## src/rtl/pipeline_hazard_controller_if.sv

```systemverilog
// Hazard-controller bundle: ID/EX/MEM hazard info and debug requests in, pipe-register enables/flushes out.
// The pipeline side uses the master modport and the controller uses the slave modport.
interface pipeline_hazard_controller_if #(
  parameter int CNT_WIDTH = 32
);
  // halt_req/resume_req are level requests sampled on each non-frozen edge. The requester keeps
  // halt_req high until it sees halted or the drain begin; a blocked request is retried
  // automatically. Because these are not valid/ready pairs, no ready signal is returned.
  logic [4:0]           id_rs;
  logic [4:0]           id_rt;
  logic                 id_uses_rt;
  logic                 ex_mem_read;
  logic [4:0]           ex_rt;
  logic                 mem_redirect;
  logic                 ext_stall;
  logic                 halt_req;
  logic                 resume_req;
  logic                 pc_en;
  logic                 if_id_en;
  logic                 if_id_flush;
  logic                 id_ex_en;
  logic                 id_ex_flush;
  logic                 ex_mem_en;
  logic                 ex_mem_flush;
  logic                 mem_wb_en;
  logic                 halted;
  logic [CNT_WIDTH-1:0] stall_count;
  logic [CNT_WIDTH-1:0] flush_count;
  logic [1:0]           dbg_state;
  logic [3:0]           dbg_drain_cnt;

  modport master (
    output id_rs, id_rt, id_uses_rt, ex_mem_read, ex_rt, mem_redirect, ext_stall,
           halt_req, resume_req,
    input  pc_en, if_id_en, if_id_flush, id_ex_en, id_ex_flush, ex_mem_en, ex_mem_flush,
           mem_wb_en, halted, stall_count, flush_count, dbg_state, dbg_drain_cnt
  );

  modport slave (
    input  id_rs, id_rt, id_uses_rt, ex_mem_read, ex_rt, mem_redirect, ext_stall,
           halt_req, resume_req,
    output pc_en, if_id_en, if_id_flush, id_ex_en, id_ex_flush, ex_mem_en, ex_mem_flush,
           mem_wb_en, halted, stall_count, flush_count, dbg_state, dbg_drain_cnt
  );
endinterface

```

## src/rtl/pipeline_hazard_controller.sv

```systemverilog
// 5-stage MIPS pipeline sequencer: load-use stalls, redirect flushes, freeze, and halt/drain/resume.
// Define HAZARD_PERF_CNT_EN to build the saturating stall/flush performance counters.
module pipeline_hazard_controller #(
  parameter int DRAIN_CYCLES = 4,
  parameter int CNT_WIDTH    = 32
) (
  input logic                         clk,
  input logic                         reset,
  pipeline_hazard_controller_if.slave bus
);

  typedef enum logic [1:0] {
    ST_RUN    = 2'd0,
    ST_DRAIN  = 2'd1,
    ST_HALTED = 2'd2
  } state_e;

  localparam logic [3:0] DRAIN_LOAD = 4'(DRAIN_CYCLES - 1);

  state_e     state_q, state_d;
  logic [3:0] drain_cnt_q, drain_cnt_d;

  logic load_use;
  logic pc_en, if_id_en, if_id_flush, id_ex_en, id_ex_flush;
  logic ex_mem_en, ex_mem_flush, mem_wb_en;

  assign load_use = bus.ex_mem_read && (bus.ex_rt != 5'd0) &&
                    ((bus.ex_rt == bus.id_rs) || (bus.id_uses_rt && (bus.ex_rt == bus.id_rt)));

  always_comb begin
    state_d      = state_q;
    drain_cnt_d  = drain_cnt_q;
    pc_en        = 1'b1;
    if_id_en     = 1'b1;
    if_id_flush  = 1'b0;
    id_ex_en     = 1'b1;
    id_ex_flush  = 1'b0;
    ex_mem_en    = 1'b1;
    ex_mem_flush = 1'b0;
    mem_wb_en    = 1'b1;

    if (!reset) begin
      // Hold the PC and fill every register with nops while reset is asserted.
      pc_en        = 1'b0;
      if_id_flush  = 1'b1;
      id_ex_flush  = 1'b1;
      ex_mem_flush = 1'b1;
      state_d      = ST_RUN;
      drain_cnt_d  = 4'd0;
    end else if (bus.ext_stall) begin
      pc_en     = 1'b0;
      if_id_en  = 1'b0;
      id_ex_en  = 1'b0;
      ex_mem_en = 1'b0;
      mem_wb_en = 1'b0;
    end else if (bus.mem_redirect) begin
      if_id_flush  = 1'b1;
      id_ex_flush  = 1'b1;
      ex_mem_flush = 1'b1;
      if (state_q == ST_DRAIN) drain_cnt_d = DRAIN_LOAD;
    end else begin
      unique case (state_q)
        ST_RUN: begin
          if (load_use) begin
            pc_en       = 1'b0;
            if_id_en    = 1'b0;
            id_ex_flush = 1'b1;
          end else if (bus.halt_req) begin
            state_d     = ST_DRAIN;
            drain_cnt_d = DRAIN_LOAD;
          end
        end
        ST_DRAIN: begin
          pc_en = 1'b0;
          if (load_use) begin
            // The load still has to reach MEM, so the drain count waits a cycle.
            if_id_en    = 1'b0;
            id_ex_flush = 1'b1;
          end else begin
            if_id_flush = 1'b1;
            if (drain_cnt_q == 4'd0) state_d = ST_HALTED;
            else                     drain_cnt_d = drain_cnt_q - 4'd1;
          end
        end
        ST_HALTED: begin
          pc_en       = 1'b0;
          if_id_en    = 1'b0;
          id_ex_flush = 1'b1;
          if (bus.resume_req) state_d = ST_RUN;
        end
        default: begin
          state_d     = ST_RUN;
          drain_cnt_d = 4'd0;
        end
      endcase
    end
  end

  always_ff @(posedge clk) begin
    state_q     <= state_d;
    drain_cnt_q <= drain_cnt_d;
  end

  assign bus.pc_en         = pc_en;
  assign bus.if_id_en      = if_id_en;
  assign bus.if_id_flush   = if_id_flush;
  assign bus.id_ex_en      = id_ex_en;
  assign bus.id_ex_flush   = id_ex_flush;
  assign bus.ex_mem_en     = ex_mem_en;
  assign bus.ex_mem_flush  = ex_mem_flush;
  assign bus.mem_wb_en     = mem_wb_en;
  assign bus.halted        = reset && (state_q == ST_HALTED);
  assign bus.dbg_state     = state_q;
  assign bus.dbg_drain_cnt = drain_cnt_q;

`ifdef HAZARD_PERF_CNT_EN
  logic [CNT_WIDTH-1:0] stall_cnt_q, stall_cnt_d;
  logic [CNT_WIDTH-1:0] flush_cnt_q, flush_cnt_d;
  logic                 stall_inc, flush_inc;

  assign stall_inc = !bus.ext_stall && !bus.mem_redirect && load_use;
  assign flush_inc = !bus.ext_stall && bus.mem_redirect;

  always_comb begin
    stall_cnt_d = stall_cnt_q;
    flush_cnt_d = flush_cnt_q;
    if (stall_inc && !(&stall_cnt_q)) stall_cnt_d = stall_cnt_q + 1'b1;
    if (flush_inc && !(&flush_cnt_q)) flush_cnt_d = flush_cnt_q + 1'b1;
  end

  always_ff @(posedge clk) begin
    if (!reset) begin
      stall_cnt_q <= '0;
      flush_cnt_q <= '0;
    end else begin
      stall_cnt_q <= stall_cnt_d;
      flush_cnt_q <= flush_cnt_d;
    end
  end

  assign bus.stall_count = stall_cnt_q;
  assign bus.flush_count = flush_cnt_q;
`else
  assign bus.stall_count = {CNT_WIDTH{1'b0}};
  assign bus.flush_count = {CNT_WIDTH{1'b0}};
`endif

endmodule

```

## src/flat_wrapper.sv

```systemverilog
// flat-port wrapper written by rule: the top's interface ports become plain ports
module pipeline_hazard_controller_flat 
#(
  parameter int DRAIN_CYCLES = 4,
  parameter int CNT_WIDTH    = 32
)
  (clk, reset, bus_id_rs, bus_id_rt, bus_id_uses_rt, bus_ex_mem_read, bus_ex_rt, bus_mem_redirect, bus_ext_stall, bus_halt_req, bus_resume_req, bus_pc_en, bus_if_id_en, bus_if_id_flush, bus_id_ex_en, bus_id_ex_flush, bus_ex_mem_en, bus_ex_mem_flush, bus_mem_wb_en, bus_halted, bus_stall_count, bus_flush_count, bus_dbg_state, bus_dbg_drain_cnt);
  pipeline_hazard_controller_if #(.CNT_WIDTH(CNT_WIDTH)) bus_i ();
  input logic clk;
  input logic reset;
  input wire logic [$bits(bus_i.id_rs)-1:0] bus_id_rs;
  input wire logic [$bits(bus_i.id_rt)-1:0] bus_id_rt;
  input wire logic [$bits(bus_i.id_uses_rt)-1:0] bus_id_uses_rt;
  input wire logic [$bits(bus_i.ex_mem_read)-1:0] bus_ex_mem_read;
  input wire logic [$bits(bus_i.ex_rt)-1:0] bus_ex_rt;
  input wire logic [$bits(bus_i.mem_redirect)-1:0] bus_mem_redirect;
  input wire logic [$bits(bus_i.ext_stall)-1:0] bus_ext_stall;
  input wire logic [$bits(bus_i.halt_req)-1:0] bus_halt_req;
  input wire logic [$bits(bus_i.resume_req)-1:0] bus_resume_req;
  output wire logic [$bits(bus_i.pc_en)-1:0] bus_pc_en;
  output wire logic [$bits(bus_i.if_id_en)-1:0] bus_if_id_en;
  output wire logic [$bits(bus_i.if_id_flush)-1:0] bus_if_id_flush;
  output wire logic [$bits(bus_i.id_ex_en)-1:0] bus_id_ex_en;
  output wire logic [$bits(bus_i.id_ex_flush)-1:0] bus_id_ex_flush;
  output wire logic [$bits(bus_i.ex_mem_en)-1:0] bus_ex_mem_en;
  output wire logic [$bits(bus_i.ex_mem_flush)-1:0] bus_ex_mem_flush;
  output wire logic [$bits(bus_i.mem_wb_en)-1:0] bus_mem_wb_en;
  output wire logic [$bits(bus_i.halted)-1:0] bus_halted;
  output wire logic [$bits(bus_i.stall_count)-1:0] bus_stall_count;
  output wire logic [$bits(bus_i.flush_count)-1:0] bus_flush_count;
  output wire logic [$bits(bus_i.dbg_state)-1:0] bus_dbg_state;
  output wire logic [$bits(bus_i.dbg_drain_cnt)-1:0] bus_dbg_drain_cnt;
  assign bus_i.id_rs = bus_id_rs;
  assign bus_i.id_rt = bus_id_rt;
  assign bus_i.id_uses_rt = bus_id_uses_rt;
  assign bus_i.ex_mem_read = bus_ex_mem_read;
  assign bus_i.ex_rt = bus_ex_rt;
  assign bus_i.mem_redirect = bus_mem_redirect;
  assign bus_i.ext_stall = bus_ext_stall;
  assign bus_i.halt_req = bus_halt_req;
  assign bus_i.resume_req = bus_resume_req;
  assign bus_pc_en = bus_i.pc_en;
  assign bus_if_id_en = bus_i.if_id_en;
  assign bus_if_id_flush = bus_i.if_id_flush;
  assign bus_id_ex_en = bus_i.id_ex_en;
  assign bus_id_ex_flush = bus_i.id_ex_flush;
  assign bus_ex_mem_en = bus_i.ex_mem_en;
  assign bus_ex_mem_flush = bus_i.ex_mem_flush;
  assign bus_mem_wb_en = bus_i.mem_wb_en;
  assign bus_halted = bus_i.halted;
  assign bus_stall_count = bus_i.stall_count;
  assign bus_flush_count = bus_i.flush_count;
  assign bus_dbg_state = bus_i.dbg_state;
  assign bus_dbg_drain_cnt = bus_i.dbg_drain_cnt;
  pipeline_hazard_controller #(.DRAIN_CYCLES(DRAIN_CYCLES), .CNT_WIDTH(CNT_WIDTH)) u_core (.clk(clk), .reset(reset), .bus(bus_i));
endmodule
```

## config.mk

```make
export PLATFORM = asap7
export DESIGN_NAME = pipeline_hazard_controller_flat
export DESIGN_NICKNAME = d
export VERILOG_FILES = /design/src/rtl/pipeline_hazard_controller_if.sv /design/src/rtl/pipeline_hazard_controller.sv /design/src/flat_wrapper.sv
export SDC_FILE = /design/constraint.sdc
export NUM_CORES = 1
export LEC_CHECK = 0
export BUFFER_PORTS_ARGS = -buffer_cell BUFx2_ASAP7_75t_R
export CAP_MARGIN = 10
export CORE_MARGIN = 0.5
export CORE_UTILIZATION = 42
export CORNER = TC
export CTS_CLUSTER_SIZE = 20
export DETAILED_ROUTE_END_ITERATION = 7
export PLACE_DENSITY = 0.83
export SYNTH_ARGS = -nofsm -noshare
export SYNTH_HDL_FRONTEND = slang
export SYNTH_SLANG_ARGS = --single-unit
```

## constraint.sdc

```tcl
# times in ps, capacitances in fF
create_clock -name clk -period 270 [get_ports clk]
set_input_delay 13.5 -clock clk [delete_from_list [all_inputs] [get_ports clk]]
set_output_delay 13.5 -clock clk [all_outputs]
set_load 2 [all_outputs]
```

* After elaboration in Yosys (flattened, before gate mapping)
Cells that the tools add are included.
** Storage, ports and cells
- Register bits :: 6
- Bits of input ports :: 23
- Output and inout port bits :: 79
- Word-level logic and storage cells :: 68
** Operators by class
- Add/subtract/negate cells :: 1
- Equal/unequal tests :: 15
- Multiplexer cells :: 36
- Bitwise gates (word level) :: 2
- Reductions and logical operators :: 12
** Operators by type and width (number)
- $mux W4 :: 6
- $mux W1 :: 20
- $reduce_and A7 Y1 :: 2
- $ne A2 B2 Y1 const B :: 6
- $ne A3 B3 Y1 const B :: 4
- $pmux W4 S3 :: 1
- $eq A5 B5 Y1 :: 2
- $mux W2 :: 5
- $pmux W1 S2 :: 3
- $pmux W2 S3 :: 1
- $reduce_bool A5 Y1 :: 1
- $logic_and A1 B1 Y1 :: 4
- $logic_not A4 Y1 :: 1
- $reduce_or A2 Y1 :: 2
- $sub A4 B1 Y4 const B :: 1
- $eq A2 B1 Y1 const B :: 1
- $eq A2 B2 Y1 const B :: 1
- $logic_not A2 Y1 :: 1
- $ne A2 B1 Y1 const B :: 1
- $not A1 Y1 :: 2
- $logic_or A1 B1 Y1 :: 1

* Depth between registers and ports, before layout
Gate-level depths: netlist of run 1.
- Depth after elaboration :: 9
- Gate-level depth with buffers :: 6
- Gate-level depth less buffers :: 5

* Least setup slack after synthesis of run 1
OpenSTA, ideal clock, no wires.
- Path kind :: register to register
- From :: register u_core.drain_cnt_q[0] (netlist: u_core.bus.dbg_drain_cnt[0])
- To :: register u_core.drain_cnt_q[2] (netlist: u_core.bus.dbg_drain_cnt[2])
- Library setup time :: 18.7 ps
- Data arrival time :: 225.2 ps
- Required time :: 251.3 ps
- Setup slack :: 26.1 ps
- Cell stages (with the launch flop) :: 6
- Path buffers :: 0
- Period minus slack after synthesis :: 243.9 ps
- Path through :: DFFHQNx1 -> AND3x2 -> AND5x1 -> OR4x2 -> AO221x1 -> OA21x2
** On the way
- Word-level cells in the longest chain between the ends :: 5
- Elaborated cells between the ends (all ways) :: 8
- Classes of those cells :: add/sub (1); eq/ne (1); mux (4); reduce/logical (2)
** RTL lines
- start: declaration :: RTL line pipeline_hazard_controller.sv:21 : logic [3:0] drain_cnt_q, drain_cnt_d;
- start signal: assignment :: RTL line pipeline_hazard_controller.sv:101 : drain_cnt_q <= drain_cnt_d;
- $sub A4 B1 Y4 :: RTL line pipeline_hazard_controller.sv:82 : else drain_cnt_d = drain_cnt_q - 4'd1;
- $mux W4 :: RTL line pipeline_hazard_controller.sv:81 : if (drain_cnt_q == 4'd0) state_d = ST_HALTED;
- $mux W4 :: RTL line pipeline_hazard_controller.sv:75 : if (load_use) begin
- $pmux W4 S3 :: RTL line pipeline_hazard_controller.sv:62 : unique case (state_q)
- $mux W4 :: RTL line pipeline_hazard_controller.sv:56 : end else if (bus.mem_redirect) begin
Several ways; a longest one is shown, not always the timed one. The select of a mux whose other input is x is not followed.
A chain may end at the register's enable or synchronous reset.

* Worst setup path after layout of run 1
- From :: register u_core.state_q[1] (netlist: u_core.bus.dbg_state[1])
- To :: output bus_pc_en
** On the way
- Word-level cells in the longest chain between the ends :: 6
- Elaborated cells between the ends (all ways) :: 8
- Classes of those cells :: eq/ne (2); mux (4); reduce/logical (2)
** RTL lines
- start: declaration :: RTL line pipeline_hazard_controller.sv:20 : state_e state_q, state_d;
- start signal: assignment :: RTL line pipeline_hazard_controller.sv:100 : state_q <= state_d;
- $eq A2 B2 Y1 / $eq A2 B1 Y1 (equally long branches) :: RTL line pipeline_hazard_controller.sv:62
- $reduce_or A2 Y1 (no line)
- $pmux W1 S2 * :: RTL line pipeline_hazard_controller.sv:62
- $mux W1 * :: RTL line pipeline_hazard_controller.sv:56
- $mux W1 * :: RTL line pipeline_hazard_controller.sv:50 : end else if (bus.ext_stall) begin
- $mux W1 * :: RTL line pipeline_hazard_controller.sv:42 : if (!reset) begin
- end: declaration :: RTL line flat_wrapper.sv:20 : output wire logic [$bits(bus_i.pc_en)-1:0] bus_pc_en;
Every way passes the cells marked *; elsewhere a longest branch is shown, timed or not.

==> results of run 1 <==
-- through the flow --
stage / hold WS, ps / util (%) / total power, mW / area (um^2) / setup slack (ps)
2_1_floorplan: 26.7 / - / 0.0902 / 19.1 / 26.1
3_3_place_gp: 57.0 / 49.8 / 0.0874 / 18.2 / 29.2
3_5_place_dp: 55.9 / 49.8 / 0.0877 / 18.2 / 25.8
4_1_cts: 16.4 / 50.4 / 0.108 / 18.4 / 6.50
5_1_grt: 16.7 / 51.2 / 0.113 / 18.7 / 7.14
6_report: 17.2 / 51.2 / 0.109 / 18.7 / 14.3
-- final cells by class --
type | count | area (um^2)
Fill cell | 231 | 17.9
Multi-Input combinational cell | 76 | 8.76
Timing Repair Buffer | 45 | 3.40
Tie cell | 64 | 2.80
Sequential cell | 6 | 1.76
Tap cell | 44 | 1.28
Inverter | 10 | 0.481
Clock buffer | 3 | 0.219
-- layer usage --
metal | wire length [um] | track usage (%) | vias up | part of all wire (%)
M1 | - | - | 503 | -
M6 | 0 | 0 | 0 | 0
M3 | 133 | 12.3 | 130 | 44
M4 | 30 | 3.29 | 59 | 9.8
M7 | 0 | 0 | - | 0
M5 | 30 | 4.80 | 0 | 9.8
M2 | 111 | 13.7 | 605 | 36
-- placed cells by master (no fill, tap or decap), types with 4 or more instances in the layout --
cell type,count
AND2x2,9
XNOR2x2,10
NAND2x1,9
OA21x2,5
AO21x1,7
INVx1,7
BUFx3,8
BUFx2,40
TIELOx1,64
AND3x1,4
DFFHQNx1,5
-- sequential cells by signal, summed over array words and instances, names as in the netlist --
signal,count
u_core.bus.dbg_state,2
u_core.bus.dbg_drain_cnt,4
-- cell usage after synthesis (2+ instances only) --
cell | n | area share [%]
OR3x1 | 2 | 1.1
AND3x1 | 4 | 2.1
AOI22x1 | 2 | 1.8
INVx2 | 3 | 1.1
AND5x1 | 2 | 1.4
AO221x1 | 2 | 1.8
AND2x2 | 9 | 4.8
AND4x1 | 3 | 1.9
AO21x1 | 7 | 3.7
BUFx2 | 71 | 32
OAI21x1 | 3 | 2.1
INVx1 | 7 | 1.9
AOI211x1 | 2 | 2.1
DFFHQNx1 | 6 | 11
AND4x2 | 2 | 1.4
AOI221x1 | 2 | 2.5
OA21x2 | 5 | 3.1
XNOR2x2 | 10 | 9.8
NOR3x1 | 2 | 2.0
NAND2x1 | 9 | 4.8
-- power breakdown --
group	internal (mW)	total, mW	switching (mW)
Combinational	0.0240	0.0586	0.0345
Sequential	0.0284	0.0296	0.00115
Clock	0.0112	0.0204	0.00917
-- critical path: cells and delay by family, from the launching register on --
kind,cells,cell delay [ps]
buf+inv,3,59
flops,1,67
simple gates,3,78
-- cell families after synthesis --
| group | count (synthesis) | share of synthesized area (%) |
|---|---|---|
| AO/OA/AOI/OAI | 27 | 20.5 |
| XOR/XNOR | 10 | 9.80 |
| buffers and inverters | 82 | 35.5 |
| flip-flops | 6 | 10.7 |
| other | 1 | 0.267 |
| AND/OR/NAND/NOR | 39 | 23.3 |
-- final timing paths --
kind / end / cells past startpoint
min reg2reg: u_core.bus.dbg_drain_cnt[0] / 2
max reg2reg: u_core.bus.dbg_drain_cnt[3] / 5
max: bus_pc_en / 6
min: u_core.bus.dbg_drain_cnt[0] / 3
-- timing repair --
action,in CTS,in global routing
setup buffers,0,3
resized for setup,1,0
endpoints found under the setup margin,1,1
==> summary.md, run 1 <==
| Metric | Value |
|---|---|
| Worst hold path type | input pin to flop |
| Clock Latency Late Sink | 36 ps |
| Vias | 1297 |
| Boundary pin count | 102 |
| Detail Route Antenna Nets | 0 |
| Final GP Congestion | 0.503 |
| Area delta synth->final | 14.3% |
| Worst VDD drop | 0.00150 V |
| Final hold viol count | 0 |
| NumNets Final | 229 |
| Clk slew on worst S/H paths | 13 ps |
| #FFs+latches synth | 6 |
| Residual DRC | 0 |
| H-tree levels | 1 |
| Max-cap violation count | 0 |
| PwrDens | 5800 nW/um^2 |
| Vias per inst | 5.23 |
| Syn Inst Count | 165 |
| Share of layout cells above drive strength 1 | 41.2% |
| Crit path DAT | 242 ps |
| Initial DRC Count | 8 |
| Relative slew slack | 76.5% |
| Post-DP HPWL | 260 um |
| Unrepaired setup endpoints after global routing | false |
| Synth Cell Area | 16.4 um^2 |
| Clk sinks | 6 |
| Vias in the first global route | 1222 |
| Crit path launch type | flop |
| Clock tree buffer depth | 2 |
| Slew @ Worst Pin | 75.1 ps |
| Avg WL per Cell | 1.23 um |
| Chip Width | 7.24 um |
| CTS buffer count | 3 |
| Yosys warns | 1 |
| Sequential element share of the synthesized area | 10.7% |
| Asr flop ratio synth | 0% |
| Max Clock Skew | 1.81 ps |
| Post-layout minimum cycle time | 256 ps |
| Netlist cell types | 32 |
| Die area | 52.4 um^2 |
| Min-delay src | bus_mem_redirect |
| Kind of critical path | flop to output port |
| First-pass GRT wire length | 461 um |
| Setup TNS Final | 0 ps |
| Root Buffer | BUFx2 |
| Fin crit share | 94.7% |
| Synthesized area per cell | 0.0991 um^2 |
| Max Slew Vio Count | 0 |
| CP max FO | 5 |
| Antenna cells | 0 |
| Port bufs | 37 |
| Die Ht | 7.24 um |
| Largest net degree at the start of global routing | 18 |
| Cell Count, Final, Fillers Out | 248 |
| Final wirelength | 305 um |
| Most used DFF post-synth | DFFHQNx1 |
| FF-to-FF setup slack | 23 ps |
| Core Region | 36.6 um^2 |
| Status | complete, no violations |
| LEAKAGE | 13.8 nW |
| DRT Pass-1 Iters | 2 |
| All-Layer GR Usage | 6.88% |
| Worst path slowest cell | DFFHQNx2 |
| Highest Clock Rate | 3.91 GHz |
| TritonCTS clock tree | built |
| Critical Path Start | u_core.bus.dbg_state[1] |
| Worst Setup End Kind | output port |
| Setup violations, final | 0 |
| Worst path cell trace | INVx2 > BUFx3 > OR3x1 > NAND2x1 > NOR3x1 > BUFx2 |
| Worst endpoint required time | 257 ps |
| Num rows | 22 |
| CP peak stage delay | 67 ps |
| R2r startpoint | u_core.bus.dbg_drain_cnt[1] |
| Initial core utilization | 44.7% |
| Placed Instances | 242 |
| Hold bufs inserted after CTS | 0 |
| Total gr overflow | 0 |
(Power assumes the default switching activity.)
==> inputs of run 2 (changes only) <==
- CORE_UTILIZATION: 42 -> 38
- PLACE_DENSITY: 0.83 -> 0.79
- SETUP_SLACK_MARGIN: unset -> 2.0
- clock period: 270 -> 220 ps (I/O delays scaled with it)
==> run 2 against run 1 <==
The run now ends with negative setup slack unresolved; die area rose by 9.1%; clock skew rose by 0.30 ps; register-to-register slack got worse by 44 ps; wire length rose by 10%; largest power group unchanged.
==> summary.md, run 2 (synthesis gave the netlist of run 1 again) <==
| Metric | Value |
|---|---|
| Worst Setup End Kind | flop (was output port) |
| Max reg flops | 4 (unchanged) |
| Final hold viol count | 0 (unchanged) |
| Hold bufs inserted after CTS | 0 (unchanged) |
| Avg WL per Cell | 1.25 um (was 1.23 um) |
| Worst path cell trace | BUFx3 > NAND2x1 > AND3x1 > OR4x2 > AO21x1 > OA211x2 (was INVx2 > BUFx3 > OR3x1 > NAND2x1 > NOR3x1 > BUFx2) |
| Vias in the first global route | 1421 (was 1222) |
| Fin crit share | 109% |
| Core Region | 42.0 um^2 (was 36.6 um^2) |
| Final wirelength | 337 um (was 305 um) |
| Residual DRC | 0 (unchanged) |
| Clock Power Share | 18.3% (was 18.8%) |
| Worst path slowest cell | DFFHQNx1 (was DFFHQNx2) |
| Die area | 57.2 um^2 (was 52.4 um^2) |
| Highest Clock Rate | 4.16 GHz |
| Vias | 1403 (was 1297) |
| Comb power frac | 57.5% (was 53.9%) |
| Kind of critical path | flop to flop (was flop to output port) |
| Max-cap violation count | 0 (unchanged) |
| Die Ht | 7.56 um (was 7.24 um) |
| M3 Wirelength | 142 um (was 133 um) |
| NumNets Final | 246 (was 229) |
| Max Clock Skew | 2.11 ps (was 1.81 ps) |
| M4 WL | 50 um (was 30 um) |
| Worst hold path type | input pin to flop (unchanged) |
| Post-DP HPWL | 271 um (was 260 um) |
| First-pass GRT wire length | 563 um (was 461 um) |
| WP buf/inv | 1 (was 3) |
| Clk sinks | 6 (unchanged) |
| CP max FO | 5 (unchanged) |
| Initial core utilization | 39.0% (was 44.7%) |
| Setup ws final | -20.6 ps (was 14.3 ps) |
| Setup violations, final | 10 (was 0) |
| Chip Width | 7.56 um (was 7.24 um) |
| Failing checks | negative setup slack |
| Clock Latency Late Sink | 37 ps (was 36 ps) |
| Final GP Congestion | 0.497 (was 0.503) |
| Clock tree buffer depth | 2 (unchanged) |
| Root Buffer | BUFx2 (unchanged) |
| Relative slew slack | 75.4% (was 76.5%) |
| Net Switching | 0.0594 mW (was 0.0448 mW) |
| Detail Route Antenna Nets | 0 (unchanged) |
| Fill cells | 236 (was 231) |
| Slew @ Worst Pin | 78.8 ps (was 75.1 ps) |
| Crit path DAT | 272 ps (was 242 ps) |
| Tot Pwr | 0.147 mW (was 0.109 mW) |
| H-tree levels | 1 (unchanged) |
| All-Layer GR Usage | 7.62% (was 6.88%) |
| Worst path top cell family by delay | simple AND/OR/NAND/NOR gates (unchanged) |
| CP peak stage delay | 59 ps (was 67 ps) |
| CTS buffer count | 3 (unchanged) |
| Post-route core utilization | 49.2% (was 51.2%) |
| Vias per inst | 5.22 (was 5.23) |
| TritonCTS clock tree | built (unchanged) |
| Num rows | 24 (was 22) |
| Largest net degree at the start of global routing | 18 (unchanged) |
| Share of layout cells above drive strength 1 | 45.2% (was 41.2%) |
| Int Pwr | 0.0878 mW (was 0.0637 mW) |
| Post-layout minimum cycle time | 241 ps |
| Unrepaired setup endpoints after global routing | true (was false) |
| Clk slew on worst S/H paths | 14 ps (was 13 ps) |
| Worst VDD drop | 0.00132 V (was 0.00150 V) |
| WL M2 | 112 um (was 111 um) |
| Crit path launch type | flop (unchanged) |
| Max Slew Vio Count | 0 (unchanged) |
| Worst endpoint required time | 252 ps (was 257 ps) |
| Area delta synth->final | 26.3% (was 14.3%) |
| Initial DRC Count | 81 (was 8) |
| PwrDens | 7130 nW/um^2 (was 5800 nW/um^2) |
| Total gr overflow | 0 (unchanged) |
| Status | finished, violations left (was complete, no violations) |
| Antenna cells | 0 (unchanged) |
| Part of the power in registers | 24.2% (was 27.3%) |
| Boundary pin count | 102 (unchanged) |
| Sw frac | 40.3% (was 41.3%) |
| Port bufs | 37 (unchanged) |
| LEAKAGE | 17.4 nW (was 13.8 nW) |
| Most common cell after layout, fill and taps aside | TIELOx1 (unchanged) |
| DRT Pass-1 Iters | 2 (unchanged) |
| Most frequent cells in the layout | TIELOx1, BUFx2, BUFx3, XNOR2x2 (was TIELOx1, BUFx2, XNOR2x2, NAND2x1, AND2x2) |
## run 2: what timing repair did
item | in CTS | in global routing
setup buffers | 6 | 1
setup endpoints to repair | 9 | 10
resized for setup | 8 | 2
pin swaps | 9 | 2
gates cloned | 0 | 0
## run 2: path summary, 6_finish.rpt
| check | startpoint | end | depth (start not counted) | slack, ps |
|---|---|---|---|---|
| worst max-delay path | u_core.bus.dbg_state[1] | u_core.bus.dbg_drain_cnt[3] | 6 | -21 |
| worst min-delay path | bus_mem_redirect | u_core.bus.dbg_drain_cnt[0] | 3 | 12 |
| worst max register to register | u_core.bus.dbg_state[1] | u_core.bus.dbg_drain_cnt[3] | 6 | -21 |
| worst min register to register | u_core.bus.dbg_drain_cnt[0] | u_core.bus.dbg_drain_cnt[0] | 2 | 80 |
## run 2: power by group through the flow
stage          clock (mW)  sequential [mW]  combinational [mW]
2_1_floorplan           0           0.0374              0.0733
3_3_place_gp            0           0.0369              0.0784
3_5_place_dp            0           0.0370              0.0786
4_1_cts            0.0274           0.0356              0.0829
5_1_grt            0.0287           0.0357              0.0888
6_report           0.0269           0.0357              0.0847
## run 2: final cells by class
type                       instances  area (um^2)  share of cell area (%)
tap                               48         1.40                    6.77
sequential                         6         1.75                    8.47
clock buffer                       3        0.219                    1.06
timing repair buffer              62         5.22                    25.3
inverter                          10        0.510                    2.47
tie                               64         2.80                    13.5
multi-input combinational         76         8.76                    42.4
## run 2: routing by layer
layer / part of all wire (%) / GRT usage (%) / vias up
M3: 42 / 13.5 / 156
M5: 9.5 / 5.87 / 0
M2: 33 / 15.3 / 657
M6: 0 / 0 / 0
M7: 0 / 0 / -
M4: 15 / 3.05 / 53
M1: - / - / 537
## run 2: worst reg2reg max path, delay by kind of cell, from the launching register on
kind,cells,stage delay [ps]
AOI/OAI and AO/OA,2,62
buffers and inverters,1,28
DFF,1,59
and+or+nand+nor,3,85
## run 2: per-stage QoR
stage | TNS (ps) | cells | hold slack (ps) | setup WS, ps | area (um^2)
6_report | -137 | 269 | 12.4 | -20.6 | 20.7
5_1_grt | -193 | 269 | 12.4 | -24.7 | 20.7
4_1_cts | -113 | 268 | 11.3 | -16.5 | 20.5
3_5_place_dp | -59.5 | 259 | 53.1 | -14.6 | 19.5
3_3_place_gp | -53.6 | 259 | 53.5 | -13.5 | 19.5
2_1_floorplan | -99.2 | 228 | 24.2 | -23.9 | 19.1
==> inputs of run 3 (changes only) <==
- RECOVER_POWER: unset -> 25
==> run 3 against run 2 <==
The run still ends with negative setup slack unresolved; via count about the same; count of clock-buffer cells in the layout is the same; clock power barely moved; sequential power is essentially flat; setup slack about the same; utilization about the same; critical path depth did not move; die area unchanged; critical path type unchanged.
==> summary.md, run 3 (synthesis gave the netlist of run 1 again) <==
| Metric | Value |
|---|---|
| Worst VDD drop | 0.00132 V (about the same) |
| All-Layer GR Usage | 7.62% (unchanged) |
| Residual DRC | 0 (unchanged) |
| Max-cap violation count | 0 (unchanged) |
| NumNets Final | 246 (unchanged) |
| Worst R2R Path Depth | 6 (unchanged) |
| CP max FO | 5 (unchanged) |
| Clock tree buffer depth | 2 (unchanged) |
| Final wirelength | 337 um (unchanged) |
| Die Ht | 7.56 um (unchanged) |
| Hold depth | 3 (unchanged) |
| Unrepaired setup endpoints after global routing | true (unchanged) |
| Share of layout cells above drive strength 1 | 45.2% (unchanged) |
| Detail Route Antenna Nets | 0 (unchanged) |
| Setup ws final | -20.6 ps (about the same) |
| Max Slew Vio Count | 0 (unchanged) |
| Initial core utilization | 39.0% (unchanged) |
| Root Buffer | BUFx2 (unchanged) |
| R2r startpoint | u_core.bus.dbg_state[1] (unchanged) |
| Num rows | 24 (unchanged) |
| Post-DP HPWL | 271 um (unchanged) |
| Setup TNS Final | -137 ps (about the same) |
| Final hold viol count | 0 (unchanged) |
| Highest Clock Rate | 4.16 GHz (about the same) |
| Final GP Congestion | 0.497 (unchanged) |
| Post-route core utilization | 49.2% (about the same) |
| Vias | 1402 (was 1403) |
| Placed Instances | 259 (unchanged) |
| Avg WL per Cell | 1.25 um (unchanged) |
| Die area | 57.2 um^2 (unchanged) |
| Most frequent cells in the layout | TIELOx1, BUFx2, BUFx3, XNOR2x2 (unchanged) |
| DRT Pass-1 Iters | 2 (unchanged) |
| Vias per inst | 5.21 (was 5.22) |
| Post-layout minimum cycle time | 241 ps (about the same) |
| Failing checks | negative setup slack (unchanged) |
| Tot Pwr | 0.147 mW (about the same) |
| Worst endpoint required time | 252 ps (about the same) |
| CP peak stage delay | 59 ps (about the same) |
| Hold bufs inserted after CTS | 0 (unchanged) |
| Sequential standard cell area | 1.75 um^2 (unchanged) |
| Boundary pin count | 102 (unchanged) |
| Worst Hold End | u_core.bus.dbg_drain_cnt[0] (unchanged) |
| Placed cell areas | 19.5 um^2 (unchanged) |
| Chip Width | 7.56 um (unchanged) |
| Fin crit share | 109% (about the same) |
| Area delta synth->final | 26.2% (was 26.3%) |
| Status | finished, violations left (unchanged) |
| Core Region | 42.0 um^2 (unchanged) |
| Setup violations, final | 10 (unchanged) |
| Port bufs | 37 (unchanged) |
| Crit path DAT | 272 ps (about the same) |
| Post-route cell area | 20.6 um^2 (was 20.7 um^2) |
| TritonCTS clock tree | built (unchanged) |
| Cell Count, Final, Fillers Out | 269 (unchanged) |
| Initial DRC Count | 81 (unchanged) |
| Reg2Reg Capture Point | u_core.bus.dbg_drain_cnt[3] (unchanged) |
| First-pass GRT wire length | 563 um (unchanged) |
| Total gr overflow | 0 (unchanged) |
| PwrDens | 7120 nW/um^2 (was 7130 nW/um^2) |
| Clk slew on worst S/H paths | 14 ps (about the same) |
| Largest net degree at the start of global routing | 18 (unchanged) |
| CTS buffer count | 3 (unchanged) |
| Kind of critical path | flop to flop (unchanged) |
| Multi-input logic area | 8.76 um^2 (unchanged) |
| H-tree levels | 1 (unchanged) |
| Worst path cell trace | BUFx3 > NAND2x1 > AND3x1 > OR4x2 > AO21x1 > OA211x2 (unchanged) |
| FF-to-FF setup slack | -21 ps (about the same) |
| Vias in the first global route | 1421 (unchanged) |
| Antenna cells | 0 (unchanged) |
| Min-delay src | bus_mem_redirect (unchanged) |
| Crit path launch type | flop (unchanged) |
| Slew @ Worst Pin | 78.8 ps (about the same) |
| Fill cells | 237 (was 236) |
| Relative slew slack | 75.4% (about the same) |
| Clk sinks | 6 (unchanged) |
| Worst hold path type | input pin to flop (unchanged) |
| Most common cell after layout, fill and taps aside | TIELOx1 (unchanged) |
| LEAKAGE | 17.4 nW (about the same) |
| Clock Latency Late Sink | 37 ps (about the same) |
| Max Clock Skew | 2.11 ps (about the same) |
| Max reg flops | 4 (unchanged) |
| Worst path slowest cell | DFFHQNx1 (unchanged) |
| Worst Setup End Kind | flop (unchanged) |
[run 3: how the worst max path moves through the flow]
stage	cells after the start	startpoint	slack, ps	endpoint
3_5_place_dp	5	u_core.bus.dbg_state[0]	-15	u_core.bus.dbg_drain_cnt[3]
2_1_floorplan	5	u_core.bus.dbg_drain_cnt[0]	-24	u_core.bus.dbg_drain_cnt[2]
4_1_cts	6	u_core.bus.dbg_state[0]	-16	u_core.bus.dbg_drain_cnt[3]
6_report	6	u_core.bus.dbg_state[1]	-21	u_core.bus.dbg_drain_cnt[3]
5_1_grt	6	u_core.bus.dbg_state[0]	-25	u_core.bus.dbg_drain_cnt[3]
3_3_place_gp	5	u_core.bus.dbg_state[0]	-14	u_core.bus.dbg_drain_cnt[3]
[run 3: worst max-delay path: cells and delay by family, from the launching register on]
kind	cells	cell delay, ps
buf+inv	1	28
simple gates	3	84
flops	1	59
compound gates	2	62
[run 3: per-stage QoR]
| step | worst slack [ps] | hold slack, ps |
|---|---|---|
| after detailed placement | -14.6 | 53.1 |
| after CTS | -16.5 | 11.3 |
| after floorplan | -23.9 | 24.2 |
| after global placement | -13.5 | 53.5 |
| final | -20.6 | 12.4 |
| after global routing | -24.7 | 12.4 |
[run 3: report_power, final]
part,internal (mW),switching (mW),leakage [nW],total (mW)
clock network,0.0139,0.0130,0.205,0.0269
logic,0.0391,0.0455,15.9,0.0845
registers,0.0348,0.000873,1.33,0.0357
[run 3: repair_timing]
action	in CTS	in global routing
endpoints found under the setup margin	9	10
pin swaps	9	2
hold endpoints to repair	0	0
gates resized for setup	8	2
setup buffers	6	1
[run 3: cell type report]
cell class | instances | area share, %
Multi-Input combinational cell | 76 | 42.4
Timing Repair Buffer | 62 | 25.2
Tie cell | 64 | 13.6
Sequential cell | 6 | 8.47
Tap cell | 48 | 6.78
Inverter | 10 | 2.47
Clock buffer | 3 | 1.06
[run 3: metal layers]
metal	vias to the layer above	routed length, um	global-route usage (%)	part of all wire (%)
M1	537	-	-	-
M2	656	112	15.3	33
M3	156	142	13.5	42
M4	53	50	3.05	15
M5	0	32	5.87	9.5
M6	0	0	0	0
M7	-	0	0	0
